### src/rtl/daq_pixel_packer.sv
// daq_pixel_packer
// Packs the 8-bit capture byte stream into 32-bit little-endian words tagged
// with {sof, eol}. Words are buffered in a first-word-fall-through FIFO and
// handed downstream over a valid/ready handshake.
//
// Build option: DAQ_PACK_HDR_EN
//   defined   - a header word {16'hA5A5, frame_cnt} (sof=1, eol=0) is pushed
//               on every FOT rising edge; data words carry sof=0.
//   undefined - the first data word after any FOT cycle carries sof=1.
//
// Ports:
//   sys_clk, sys_rst_n   pixel clock, synchronous active-low reset
//   data_in[7:0]         capture byte, valid one cycle after state==WR_EN
//   state[2:0]           FOT=001, WR_EN=010, ROT=100, other codes idle
//   out_data[33:0]       {sof, eol, word[31:0]} of the FIFO head (0 when empty)
//   out_valid            FIFO not empty
//   out_ready            consumer accept; pop = out_valid && out_ready
//   line_cnt             completed lines in the current frame, saturating
//   ovf, ovf_clr         sticky FIFO overflow flag and its clear
module daq_pixel_packer #(
    parameter int unsigned FIFO_DEPTH = 4,
    parameter int unsigned LINE_CNT_W = 12
) (
    input  logic                  sys_clk,
    input  logic                  sys_rst_n,
    input  logic [7:0]            data_in,
    input  logic [2:0]            state,
    output logic [33:0]           out_data,
    output logic                  out_valid,
    input  logic                  out_ready,
    output logic [LINE_CNT_W-1:0] line_cnt,
    output logic                  ovf,
    input  logic                  ovf_clr
);

    localparam int unsigned AW = $clog2(FIFO_DEPTH);
    localparam int unsigned CW = AW + 1;

    localparam logic [2:0] ST_FOT   = 3'b001;
    localparam logic [2:0] ST_WR_EN = 3'b010;

    logic [2:0]  state_d;
    logic [1:0]  byte_idx;
    logic [31:0] acc;

    logic [33:0]   mem [FIFO_DEPTH];
    logic [AW-1:0] wr_ptr;
    logic [AW-1:0] rd_ptr;
    logic [CW-1:0] count;

    logic        byte_vld;
    logic        last;
    logic        fot_rise;
    logic        data_push;
    logic        data_sof;
    logic [31:0] merged;
    logic [33:0] data_word;

    logic        hdr_push;
    logic [33:0] hdr_word;

    logic          slot0_v;
    logic          slot1_v;
    logic [33:0]   slot0;
    logic          pop;
    logic [CW-1:0] free;
    logic          acc0;
    logic          acc1;
    logic          drop;
    logic [CW-1:0] n_wr;

`ifdef DAQ_PACK_HDR_EN
    logic [15:0] frame_cnt;

    assign hdr_push = fot_rise;
    assign hdr_word = {2'b10, 16'hA5A5, frame_cnt};
    assign data_sof = 1'b0;
`else
    logic sof_arm;

    assign hdr_push = 1'b0;
    assign hdr_word = '0;
    assign data_sof = sof_arm;
`endif

    // Byte qualification and packing
    always_comb begin
        byte_vld  = (state_d == ST_WR_EN);
        last      = byte_vld && (state != ST_WR_EN);
        fot_rise  = (state == ST_FOT) && (state_d != ST_FOT);
        merged    = acc | (32'(data_in) << {byte_idx, 3'b000});
        data_push = byte_vld && ((byte_idx == 2'd3) || last);
        data_word = {data_sof, last, merged};
    end

    // FIFO admission: up to two words per cycle (data first, then header)
    always_comb begin
        slot0_v = data_push || hdr_push;
        slot1_v = data_push && hdr_push;
        slot0   = data_push ? data_word : hdr_word;
        pop     = (count != '0) && out_ready;
        free    = CW'(FIFO_DEPTH) - count + CW'(pop);
        acc0    = slot0_v && (free != '0);
        acc1    = slot1_v && (free >= CW'(2));
        drop    = (slot0_v && !acc0) || (slot1_v && !acc1);
        n_wr    = CW'(acc0) + CW'(acc1);
    end

    // FIFO storage; contents are don't-care while count is zero
    always_ff @(posedge sys_clk) begin
        if (sys_rst_n) begin
            if (acc0) mem[wr_ptr] <= slot0;
            if (acc1) mem[wr_ptr + AW'(1)] <= hdr_word;
        end
    end

    // Control state
    always_ff @(posedge sys_clk) begin
        if (!sys_rst_n) begin
            state_d  <= 3'b000;
            byte_idx <= 2'd0;
            acc      <= '0;
            wr_ptr   <= '0;
            rd_ptr   <= '0;
            count    <= '0;
            line_cnt <= '0;
            ovf      <= 1'b0;
`ifdef DAQ_PACK_HDR_EN
            frame_cnt <= 16'd0;
`else
            sof_arm   <= 1'b0;
`endif
        end else begin
            state_d <= state;

            if (byte_vld) begin
                if (data_push) begin
                    acc      <= '0;
                    byte_idx <= 2'd0;
                end else begin
                    acc      <= merged;
                    byte_idx <= byte_idx + 2'd1;
                end
            end

            wr_ptr <= wr_ptr + AW'(n_wr);
            rd_ptr <= rd_ptr + AW'(pop);
            count  <= count + n_wr - CW'(pop);

            // A frame start wins over a line closing in the same cycle
            if (fot_rise) begin
                line_cnt <= '0;
            end else if (last && (line_cnt != '1)) begin
                line_cnt <= line_cnt + LINE_CNT_W'(1);
            end

            // An overflow in the clear cycle keeps the flag set
            if (drop) begin
                ovf <= 1'b1;
            end else if (ovf_clr) begin
                ovf <= 1'b0;
            end

`ifdef DAQ_PACK_HDR_EN
            if (fot_rise) frame_cnt <= frame_cnt + 16'd1;
`else
            // Arming wins over the push that would consume it
            if (state == ST_FOT) begin
                sof_arm <= 1'b1;
            end else if (data_push) begin
                sof_arm <= 1'b0;
            end
`endif
        end
    end

    assign out_valid = (count != '0);
    assign out_data  = out_valid ? mem[rd_ptr] : '0;

endmodule

### config.mk
export PLATFORM = asap7
export DESIGN_NAME = daq_pixel_packer
export DESIGN_NICKNAME = d
export VERILOG_FILES = /design/src/rtl/daq_pixel_packer.sv
export SDC_FILE = /design/constraint.sdc
export NUM_CORES = 1
export LEC_CHECK = 0
export BUFFER_PORTS_ARGS = -buffer_cell BUFx2_ASAP7_75t_R
export CAP_MARGIN = 40
export CORE_MARGIN = 0.5
export CORE_UTILIZATION = 55
export CORNER = TC
export DETAILED_ROUTE_END_ITERATION = 7
export GPL_ROUTABILITY_DRIVEN = 0
export GPL_TIMING_DRIVEN = 0
export PLACE_DENSITY = 0.86
export SLEW_MARGIN = 10
export SYNTH_ARGS = -nofsm -noshare
export SYNTH_HDL_FRONTEND = slang
export SYNTH_SLANG_ARGS = --single-unit
### constraint.sdc
# times in ps, capacitances in fF
create_clock -name sys_clk -period 383 [get_ports sys_clk]
set_clock_uncertainty 10 [all_clocks]
set_input_delay 19.15 -clock sys_clk [delete_from_list [all_inputs] [get_ports sys_clk]]
set_output_delay 19.15 -clock sys_clk [all_outputs]
set_load 0.5 [all_outputs]
Word-level counts from Yosys, hierarchy flattened
Memories as Yosys holds them, arrays and structs flattened. A register that Yosys moved wholly into a read port is not among the register bits.
Cells that the tools add are included.
{ "totals": {"n_memories": 1, "ramBits": 136, "out_inout_bits": 48, "regBits": 58, "wordCells": 53} }
{ "classes": {"reduce_logical": 14, "n_eq_ne": 6, "bitwise_logic": 2, "mux": 12, "n_shift": 1, "addsub": 8} }
{ "memory_table": {"columns": ["name", "depth", "width", "rd", "rd_ports_with_merged_regs", "write_ports", "line_no", "rtl"], "rows": [
  ["mem", 4, 34, 1, 1, 1, "46", "logic [33:0] mem [FIFO_DEPTH];"]
]} }
{ "ops": {"columns": ["op", "count"], "rows": [
  ["$mux W34", 2],
  ["$mux W32", 1],
  ["$or A32 B32 Y32", 1],
  ["$shl A8 B5 Y32", 1],
  ["$add A12 B1 Y12 const B", 1],
  ["$ne A12 B12 Y1 const B", 1],
  ["$logic_and A1 B1 Y1", 7],
  ["$mux W1", 7],
  ["$add A3 B1 Y3", 2],
  ["$reduce_bool A3 Y1", 2],
  ["$add A2 B1 Y2", 2],
  ["$mux W2", 2],
  ["$reduce_bool A2 Y1", 2],
  ["$eq A3 B1 Y1 const B", 1],
  ["$eq A3 B2 Y1 const B", 1],
  ["$ne A3 B1 Y1 const B", 1],
  ["$ne A3 B2 Y1 const B", 1],
  ["$sub A3 B1 Y3", 1],
  ["$sub A3 B3 Y3 const A", 1],
  ["$add A2 B1 Y2 const B", 1],
  ["$eq A2 B2 Y1 const B", 1],
  ["$reduce_or A2 Y1", 1],
  ["$logic_not A1 Y1", 1],
  ["$logic_or A1 B1 Y1", 1],
  ["$not A1 Y1", 1]
]} }

Depth between registers and ports, before layout
Gate-level depths: netlist of the first run.
{ "depth": {"depth_word": 8, "mapped_depth": 10} }

Worst setup path after synthesis of the first run
OpenSTA, ideal clock, no wires.
{ "synth_timing": {"path_type": "reg2reg", "from": "reg state_d[2]", "to": "reg count[2]", "arrival_time_ps": 344.9, "path_stages_with_launch": 11, "required_ps": 355.8, "setup_slack_ps": 10.9, "path_buffers": 1, "cell_sequence": "DFFHQNx1 INVx1 OR3x1 BUFx2 OR3x1 NAND2x1 AOI21x1 FAx1 XNOR2x2 XNOR2x2 AND2x2"} }
{ "synth_between": {"elab_chain_len": 7} }
{ "synth_rtl": {"columns": ["item", "line_no", "rtl"], "rows": [
  ["from (decl)", "42", "logic [2:0] state_d;"],
  ["from (signal assigned)", "134", "state_d <= state;"],
  ["$eq A3 B2 Y1 *", "88", "byte_vld = (state_d == ST_WR_EN);"],
  ["$logic_and A1 B1 Y1", "89", "last = byte_vld && (state != ST_WR_EN);"],
  ["$logic_or A1 B1 Y1", "92", "data_push = byte_vld && ((byte_idx == 2'd3) || last);"],
  ["$logic_and A1 B1 Y1 *", "92", null],
  ["$logic_and A1 B1 Y1 *", "103", "acc0 = slot0_v && (free != '0);"],
  ["$add A3 B1 Y3 *", "148", "count <= count + n_wr - CW'(pop);"],
  ["$sub A3 B1 Y3 *", "148", null],
  ["to (signal assigned)", "148", null],
  ["to (decl)", "49", "logic [CW-1:0] count;"]
]} }
Mark *: on every way between the ends. The rest lies on a longest branch, timed or not.
A chain may end at the register's enable or synchronous reset.

Worst setup path after layout of the first run
Ends and elaborated chain as after synthesis.

==> results of run 1 <==
-- worst max-delay path, cell delays in order (launching register included) --
cell,delay [ps]
DFFHQNx1,60
INVx1,11
OR3x1,42
BUFx3,34
OR3x2,47
NAND2x1,21
AOI21x1,17
FAx1,27
XNOR2x2,42
XNOR2x2,29
AND2x2,19
-- registers in the layout, indices dropped and copies added, names as in the netlist, 2 cells and up --
name,flops
acc,32
count,3
byte_idx,2
mem,136
line_cnt,12
state_d,3
rd_ptr,2
wr_ptr,2
-- cell usage after synthesis (all sizes together) --
cell / number
AO32: 5
XNOR2: 9
AO22: 1
OR4: 8
OR5: 5
AO21: 51
DFFHQN: 194
XOR2: 1
AND3: 29
NOR2: 18
BUF: 79
OAI21: 5
OA21: 145
OR3: 10
INV: 108
NAND2: 206
OR2: 6
FA: 1
NOR3: 1
NAND3: 1
AOI21: 33
OA211: 70
AND2: 60
AND4: 1
-- per-stage QoR --
| stage | cell area (µm²) | setup slack, ps | hold slack (ps) | power (mW) |
|---|---|---|---|---|
| 2_1_floorplan | 134 | 10.9 | 16.2 | 1.37 |
| 3_3_place_gp | 141 | -4.46 | 31.7 | 1.52 |
| 3_5_place_dp | 141 | -5.73 | 32.4 | 1.53 |
| 4_1_cts | 151 | 4.46 | 0.346 | 2.05 |
| 5_1_grt | 151 | 0.193 | 0.250 | 2.10 |
| 6_report | 151 | 10.4 | 3.39 | 2.05 |
-- cell type report --
class,count,area (µm²)
multi-input combinational,666,65.0
fill,1172,88.4
sequential,194,56.6
tap,114,3.32
inverter,108,4.75
buffer,79,7.41
clock inverter,9,1.57
timing repair buffer,99,7.23
clock buffer,23,5.03
-- routing by layer --
layer  GRT usage, %  vias to the layer above  share of wire, %
M2             27.6                     4976                38
M4             1.99                       56                10
M1                -                     3664                 -
M5             2.33                        2               1.6
M6                0                        0                 0
M3             23.8                      479                50
M7                0                        -                 0
-- power breakdown --
group          internal, mW  total (mW)  switching (mW)
registers             0.733       0.795          0.0619
clock network         0.291       0.525           0.233
logic                 0.428       0.726           0.298
-- what timing repair did --
action,CTS,global route
gates resized for setup,0,2
endpoints found under the setup margin,1,1
pin swaps,1,0
hold buffers,41,4
hold endpoints to repair,134,5
setup buffers,1,0
-- cells by family (layout without fill, tap and decap cells) --
group,after synthesis,after routing,synth area share (%)
xor gates and xnor gates,10,10,1.20
AOI/OAI and AO/OA,310,310,24.4
buffers and inverters,187,318,9.08
DFF,194,194,42.3
adders and majority gates,1,1,0.153
and+or+nand+nor,345,345,22.9
-- worst paths after layout --
path	endpoint	cells past startpoint
worst max-delay path	count[2]	10
worst max register to register	count[2]	10
worst min register to register	acc[10]	1
worst min-delay path	acc[12]	5
==> out/metrics.yaml, run 1 <==
yosys:
  yosysUniqueCellTypes: 30
  syn_area_um2: 134
  synth_top_area_share_pct: 42.3
  synthCells: 1047
  yosysSeqAreaShare_pct: 42.3
  synthTopCellsByArea: "DFFHQNx1 (42%), NAND2x1 (13%), OA21x2 (11%)"
  synth_nets: 1063
  yosysTopAreaCell: "DFFHQNx1"
  ys_warn_count: 1
  avgSynthCellArea_um2: 0.128
  ys_seq_elements: 194
detailed_routing:
  wire_per_inst_um: 2.01
  drtPass1Iterations: 4
  m4_length_um: 264
  drt-initial-drc-count: 121
  antenna_left: 0
  viasPerCell: 7.10
  wl_um: 2600
  m2Wirelength_um: 978
  drcViolationCount: 0
  via_count: 9177
  wl_m3_um: 1310
cts:
  insertion_delay_ps: 87
  clkTransAtPathRegs_ps: 19
  cts_made_buffers: 17
  root_buffer: "BUFx4"
  cts_buffer_depth: 2
  tritoncts: "done"
  clkSinkCount: 194
  cts_max_level: 4
floorplan:
  rows: 57
  chipHeight_um: 16.6
  start_util_pct: 55.9
  core_um2: 239
  io_pins: 63
  dieArea_um2: 275
  die_w_um: 16.6
worst_setup_path:
  reg2reg_slack_ps: 10
  critPathKind: "reg2reg"
  arrival_ps: 437
  startpoint: "state_d[2]"
  cp.required_ps: 447
  r2r_start: "state_d[2]"
  path_max_fanout: 10
  critPathCaptureType: "register"
  start_kind: "register"
final_layout:
  fin_nets: 1181
  final_common_cell: "NAND2x1"
  final_cells: 1292
  area_delta_synth_final_pct: 12.9
  drive_gt1_share_pct: 43.0
  fin_util_pct: 63.1
  final_cell_mix: "NAND2x1 (206), DFFHQNx1 (194), OA21x2 (145), BUFx2 (142), INVx1 (107)"
  antennaDiodeCount: 0
timing:
  setup_violations: 0
  worstMarginPinSlew_ps: 93.9
  fmax_mhz: 2680
  fin_crit_ps: 373
  fin_setup_tns_ps: 0
  min_period_over_period_pct: 97.3
  drv_slew: 0
  slew_headroom_pct: 70.6
  rsz0062_at_grt: "false"
  hold_violations: 0
flow_run:
  drv_cap: 0
grt:
  grt_pass1_vias: 8406
  grt_pass1_wl_um: 4100
  grt_max_degree: 18
  overflow: 0
  grt_usage_pct: 11.5
worst_hold_path:
  worstHoldStart: "data_in[4]"
  min_path_type: "in2reg"
placement:
  dp_hpwl_um: 1800
  port_buffers: 53
  place_inst: 1214
run_status:
  status: "completed"
power_and_ir_drop:
  peakVddDrop_mv: 5.42
  p_leak_nw: 146
  p_per_area_mw_per_mm2: 13600
Note: power is estimated with default switching activity, not from simulation.
==> run 2, diff against run 1 <==
--- a/config.mk
+++ b/config.mk
@@ -14,6 +14,7 @@
 export GPL_ROUTABILITY_DRIVEN = 0
 export GPL_TIMING_DRIVEN = 0
 export PLACE_DENSITY = 0.86
+export REMOVE_ABC_BUFFERS = 1
 export SLEW_MARGIN = 10
 export SYNTH_ARGS = -nofsm -noshare
 export SYNTH_HDL_FRONTEND = slang
==> out/metrics.yaml, run 2 (synthesis gave the netlist of run 1 again) <==
timing:
  fin_crit_ps: 382
  hold_slack_ps: 1.79
  slew_headroom_pct: 56.4
  worstMarginPinSlew_ps: 140
  fmax_mhz: 2620
  fin_setup_tns_ps: 0
  setup_slack_ps: 1.29
  min_period_over_period_pct: 99.7
  rsz0062_at_grt: "false"
  drv_slew: 0
  setup_violations: 0
  hold_violations: 0
final_layout:
  final_cell_mix: "NAND2x1 (205), DFFHQNx1 (189), OA21x2 (145), BUFx2 (107), INVx1 (106)"
  final_common_cell: "NAND2x1"
  regMostFlops: "mem"
  fin_util_pct: 62.5
  antennaDiodeCount: 0
  multiInputGateArea_um2: 65.1
  reg.largest.list: "mem x136, acc x32, line_cnt x12"
  ff_latch_area_um2: 56.7
  area_delta_synth_final_pct: 11.8
  fin_nets: 1140
  fillerInstances: 1127
  drive_gt1_share_pct: 41.5
  design_area_um2: 150
  largest_reg_flops: 136
  final_cells: 1251
cts:
  cts_buffer_depth: 2
  clkSinkCount: 194
  cts_max_level: 4
  root_buffer: "BUFx4"
  clkTransAtPathRegs_ps: 19
  cts_made_buffers: 17
  tritoncts: "done"
  insertion_delay_ps: 88
power_and_ir_drop:
  p_leak_nw: 146
  power_mw: 2.08
  p_comb_share_pct: 35.9
  p_per_area_mw_per_mm2: 13900
  swShare_pct: 28.2
  p_clk_share_pct: 25.7
  peakVddDrop_mv: 6.74
  p_int_mw: 1.49
  p_sw_uw: 588
  power.share.sequential_pct: 38.4
floorplan:
  core_um2: 239
  dieArea_um2: 275
  chipHeight_um: 16.6
  io_pins: 63
  rows: 57
  start_util_pct: 55.9
  die_w_um: 16.6
worst_setup_path:
  rr_endpoint: "count[2]"
  critPathKind: "reg2out"
  reg2reg_depth: 9
  start_kind: "register"
  r2r_start: "count[0]"
  critPathCaptureType: "primary output"
  setup.worst_path.end: "out_data[18]"
  reg2reg_slack_ps: 11
  startpoint: "rd_ptr[0]"
  path_max_fanout: 42
  arrival_ps: 353
  cp.required_ps: 354
grt:
  grt_pass1_vias: 8130
  grt_pass1_wl_um: 3900
  overflow: 0
  grt_max_degree: 45
  grt_usage_pct: 10.8
detailed_routing:
  wl_um: 2450
  via_count: 8958
  wire_per_inst_um: 1.96
  viasPerCell: 7.16
  drcViolationCount: 0
  drtPass1Iterations: 4
  drt-initial-drc-count: 205
  antenna_left: 0
flow_run:
  drv_cap: 0
worst_hold_path:
  min_path_type: "in2reg"
run_status:
  status: "completed"
placement:
  post-place-ws_ps: -116
  dp_hpwl_um: 1500
  port_buffers: 62
  dpl_cell_area_um2: 139
  place_inst: 1167
[run 2: changes by cell type in the layout (fill, tap and decap cells not counted), sizes merged]
cell     before  now
BUF         201  161
CKINVDC       3    2
[run 2: worst min-delay path by stage]
stage               startpoint    endpoint  slack, ps  cells past startpoint
CTS                 data_in[0]     acc[16]        0.2                      5
finish              data_in[5]  mem[1][29]          2                      5
floorplan            sys_rst_n      acc[0]         11                      1
global placement      state[0]  state_d[0]         35                      2
detailed placement    state[0]  state_d[0]         35                      2
global route        data_in[1]     acc[17]        0.2                      5
[run 2: what timing repair did]
item / 4_1_cts / 5_1_grt
pin swaps: 1 / 1
hold buffers: 44 / 1
resized for setup: 10 / 2
hold endpoints to repair: 118 / 2
setup buffers: 5 / 1
endpoints found under the setup margin: 162 / 8
gates cloned: 0 / 1
[run 2: final cells by class]
cell class	count	area share, %
clock buffer	24	3.50
sequential	194	37.9
clock inverter	8	0.868
inverter	108	3.22
timing repair buffer	137	8.73
multi-input combinational	666	43.6
tap	114	2.22
[run 2: power groups by stage]
stage               combinational, mW  sequential, mW  clock (mW)
finish                          0.747           0.800       0.534
global route                    0.784           0.804       0.552
CTS                             0.741           0.801       0.536
detailed placement              0.711           0.834           0
global placement                0.609           0.863           0
floorplan                       0.498           0.867           0
[run 2: layer usage]
layer / GRT usage (%) / share of wire, % / up-vias / routed length [µm]
M1: - / - / 3582 / -
M2: 25.7 / 38 / 4831 / 921
M3: 22.2 / 50 / 493 / 1240
M4: 2.44 / 10 / 52 / 257
M5: 2.21 / 1.4 / 0 / 35
M6: 0 / 0 / 0 / 0
M7: 0 / 0 / - / 0
[run 2: critical path, cell delays in order, from the launching register on]
cell and delay (ps):
DFFHQNx3 75, BUFx24 35, BUFx24 47, NAND2x1 14, OA211x2 28, OA21x2 22
BUFx2 17
==> run 3, diff against run 2 <==
==> config.mk (replaced) <==
export PLATFORM = asap7
export DESIGN_NAME = daq_pixel_packer
export DESIGN_NICKNAME = d
export VERILOG_FILES = /design/src/rtl/daq_pixel_packer.sv
export SDC_FILE = /design/constraint.sdc
export NUM_CORES = 1
export LEC_CHECK = 0
export CAP_MARGIN = 40
export CORE_MARGIN = 0.5
export CORE_UTILIZATION = 57
export CORNER = TC
export DETAILED_ROUTE_END_ITERATION = 7
export DONT_BUFFER_PORTS = 1
export GPL_ROUTABILITY_DRIVEN = 0
export GPL_TIMING_DRIVEN = 0
export PLACE_DENSITY = 0.86
export REMOVE_ABC_BUFFERS = 1
export SETUP_SLACK_MARGIN = 15.0
export SYNTH_ARGS = -nofsm -noshare
export SYNTH_HDL_FRONTEND = slang
export SYNTH_SLANG_ARGS = --single-unit
==> out/metrics.yaml, run 3 (synthesis gave the netlist of run 1 again) <==
grt:
  grt_usage_pct: 11.6
  grt_max_degree: 47
  grt_pass1_vias: 8270
  grt_pass1_wl_um: 3940
  overflow: 0
worst_hold_path:
  hold_end: "acc[10]"
  whs_path_depth: 5
  worstHoldStart: "data_in[2]"
  min_path_type: "in2reg"
placement:
  dpl_cell_area_um2: 134
  dp_hpwl_um: 1470
  place_inst: 1102
  port_buffers: 0
  post-place-ws_ps: -103
cts:
  cts_max_level: 4
  clkSinkCount: 194
  insertion_delay_ps: 86
  clkTransAtPathRegs_ps: 17
  tritoncts: "done"
  root_buffer: "BUFx4"
  cts_buffer_depth: 2
  cts_made_buffers: 17
worst_setup_path:
  reg2reg_slack_ps: 29
  critPathKind: "reg2reg"
  reg2reg_depth: 9
  r2r_start: "byte_idx[0]"
  start_kind: "register"
  arrival_ps: 416
  cp.required_ps: 445
  rr_endpoint: "count[2]"
  path_max_fanout: 12
  critPathCaptureType: "register"
detailed_routing:
  via_count: 8938
  wl_um: 2450
  viasPerCell: 7.32
  drtPass1Iterations: 4
  antenna_left: 0
  wire_per_inst_um: 2.01
  drcViolationCount: 0
  drt-initial-drc-count: 195
timing:
  setup_slack_ps: 28.9
  worstMarginPinSlew_ps: 140
  hold_slack_ps: 5.52
  min_period_over_period_pct: 92.5
  setup_violations: 0
  drv_slew: 0
  fin_crit_ps: 354
  slew_headroom_pct: 56.2
  fmax_mhz: 2820
  fin_setup_tns_ps: 0
  rsz0062_at_grt: "false"
  hold_violations: 0
final_layout:
  antennaDiodeCount: 0
  fin_nets: 1114
  reg.largest.list: "mem x136, acc x32, line_cnt x12"
  final_cell_mix: "NAND2x1 (204), DFFHQNx1 (190), OA21x2 (145), INVx1 (106), BUFx2 (84)"
  fin_util_pct: 64.1
  largest_reg_flops: 136
  design_area_um2: 148
  regMostFlops: "mem"
  final_common_cell: "NAND2x1"
  final_cells: 1221
  area_delta_synth_final_pct: 10.4
  drive_gt1_share_pct: 40.2
floorplan:
  io_pins: 63
  chipHeight_um: 16.3
  dieArea_um2: 266
  rows: 56
  start_util_pct: 58.1
  core_um2: 230
  die_w_um: 16.3
power_and_ir_drop:
  p_leak_nw: 145
  p_per_area_mw_per_mm2: 13600
  peakVddDrop_mv: 6.19
  power.share.sequential_pct: 39.7
  p_sw_uw: 545
  power_mw: 2.02
  p_clk_share_pct: 27.8
  swShare_pct: 27.0
  p_int_mw: 1.47
  p_comb_share_pct: 32.5
flow_run:
  drv_cap: 0
run_status:
  status: "completed"
-- run 3: changes by cell type in the layout (fill, tap and decap cells not counted), sizes merged --
cell     previous run  this run
BUF               161       139
INV               114       110
CKINVDC             2         0
-- run 3: how the worst max path moves through the flow --
| stage | start | end | slack [ps] | cells after the start |
|---|---|---|---|---|
| floorplan | rd_ptr[0] | out_data[0] | -241 | 2 |
| global placement | rd_ptr[0] | out_data[22] | -333 | 2 |
| detailed placement | byte_idx[1] | acc[14] | -103 | 5 |
| CTS | state_d[2] | count[2] | 16 | 9 |
| global route | byte_idx[0] | mem[3][17] | 17 | 8 |
| finish | byte_idx[0] | count[2] | 29 | 9 |
-- run 3: area by class of cell --
class                      instances  area [µm²]
tap                              112        3.27
clock inverter                     2       0.190
clock buffer                      28        6.25
fill                             982        82.6
inverter                         108        4.80
sequential                       194        56.7
multi-input combinational        666        65.2
timing repair buffer             111        11.3
-- run 3: repair_timing --
action                                  in CTS  in global routing
hold endpoints to repair                   189                  4
resized for setup                           12                  1
endpoints found under the setup margin     186                 19
cloned                                       0                  0
hold buffers                                76                  4
pin swaps                                    1                  1
setup buffers                                6                  3
-- run 3: metal layers --
metal | up-vias | track usage [%] | wire length (µm)
M7 | - | 0 | 0
M6 | 0 | 0 | 0
M5 | 0 | 2.04 | 36
M4 | 53 | 3.35 | 273
M3 | 545 | 24.4 | 1240
M2 | 4812 | 26.4 | 896
M1 | 3528 | - | -
-- run 3: worst max-delay path, cell delays in order (launching register included) --
cell	delay, ps
DFFHQNx2	59
OR2x2	24
AND4x2	56
OR3x2	38
OR2x2	26
AOI21x1	12
FAx1	26
XNOR2x2	42
XNOR2x2	28
AND2x2	19
-- run 3: power by group through the flow --
stage	clock (mW)	sequential [mW]	combinational, mW
after detailed placement	0	0.834	0.613
after global placement	0	0.864	0.522
after global routing	0.577	0.803	0.687
after CTS	0.559	0.806	0.649
after floorplan	0	0.867	0.498
final	0.561	0.800	0.655
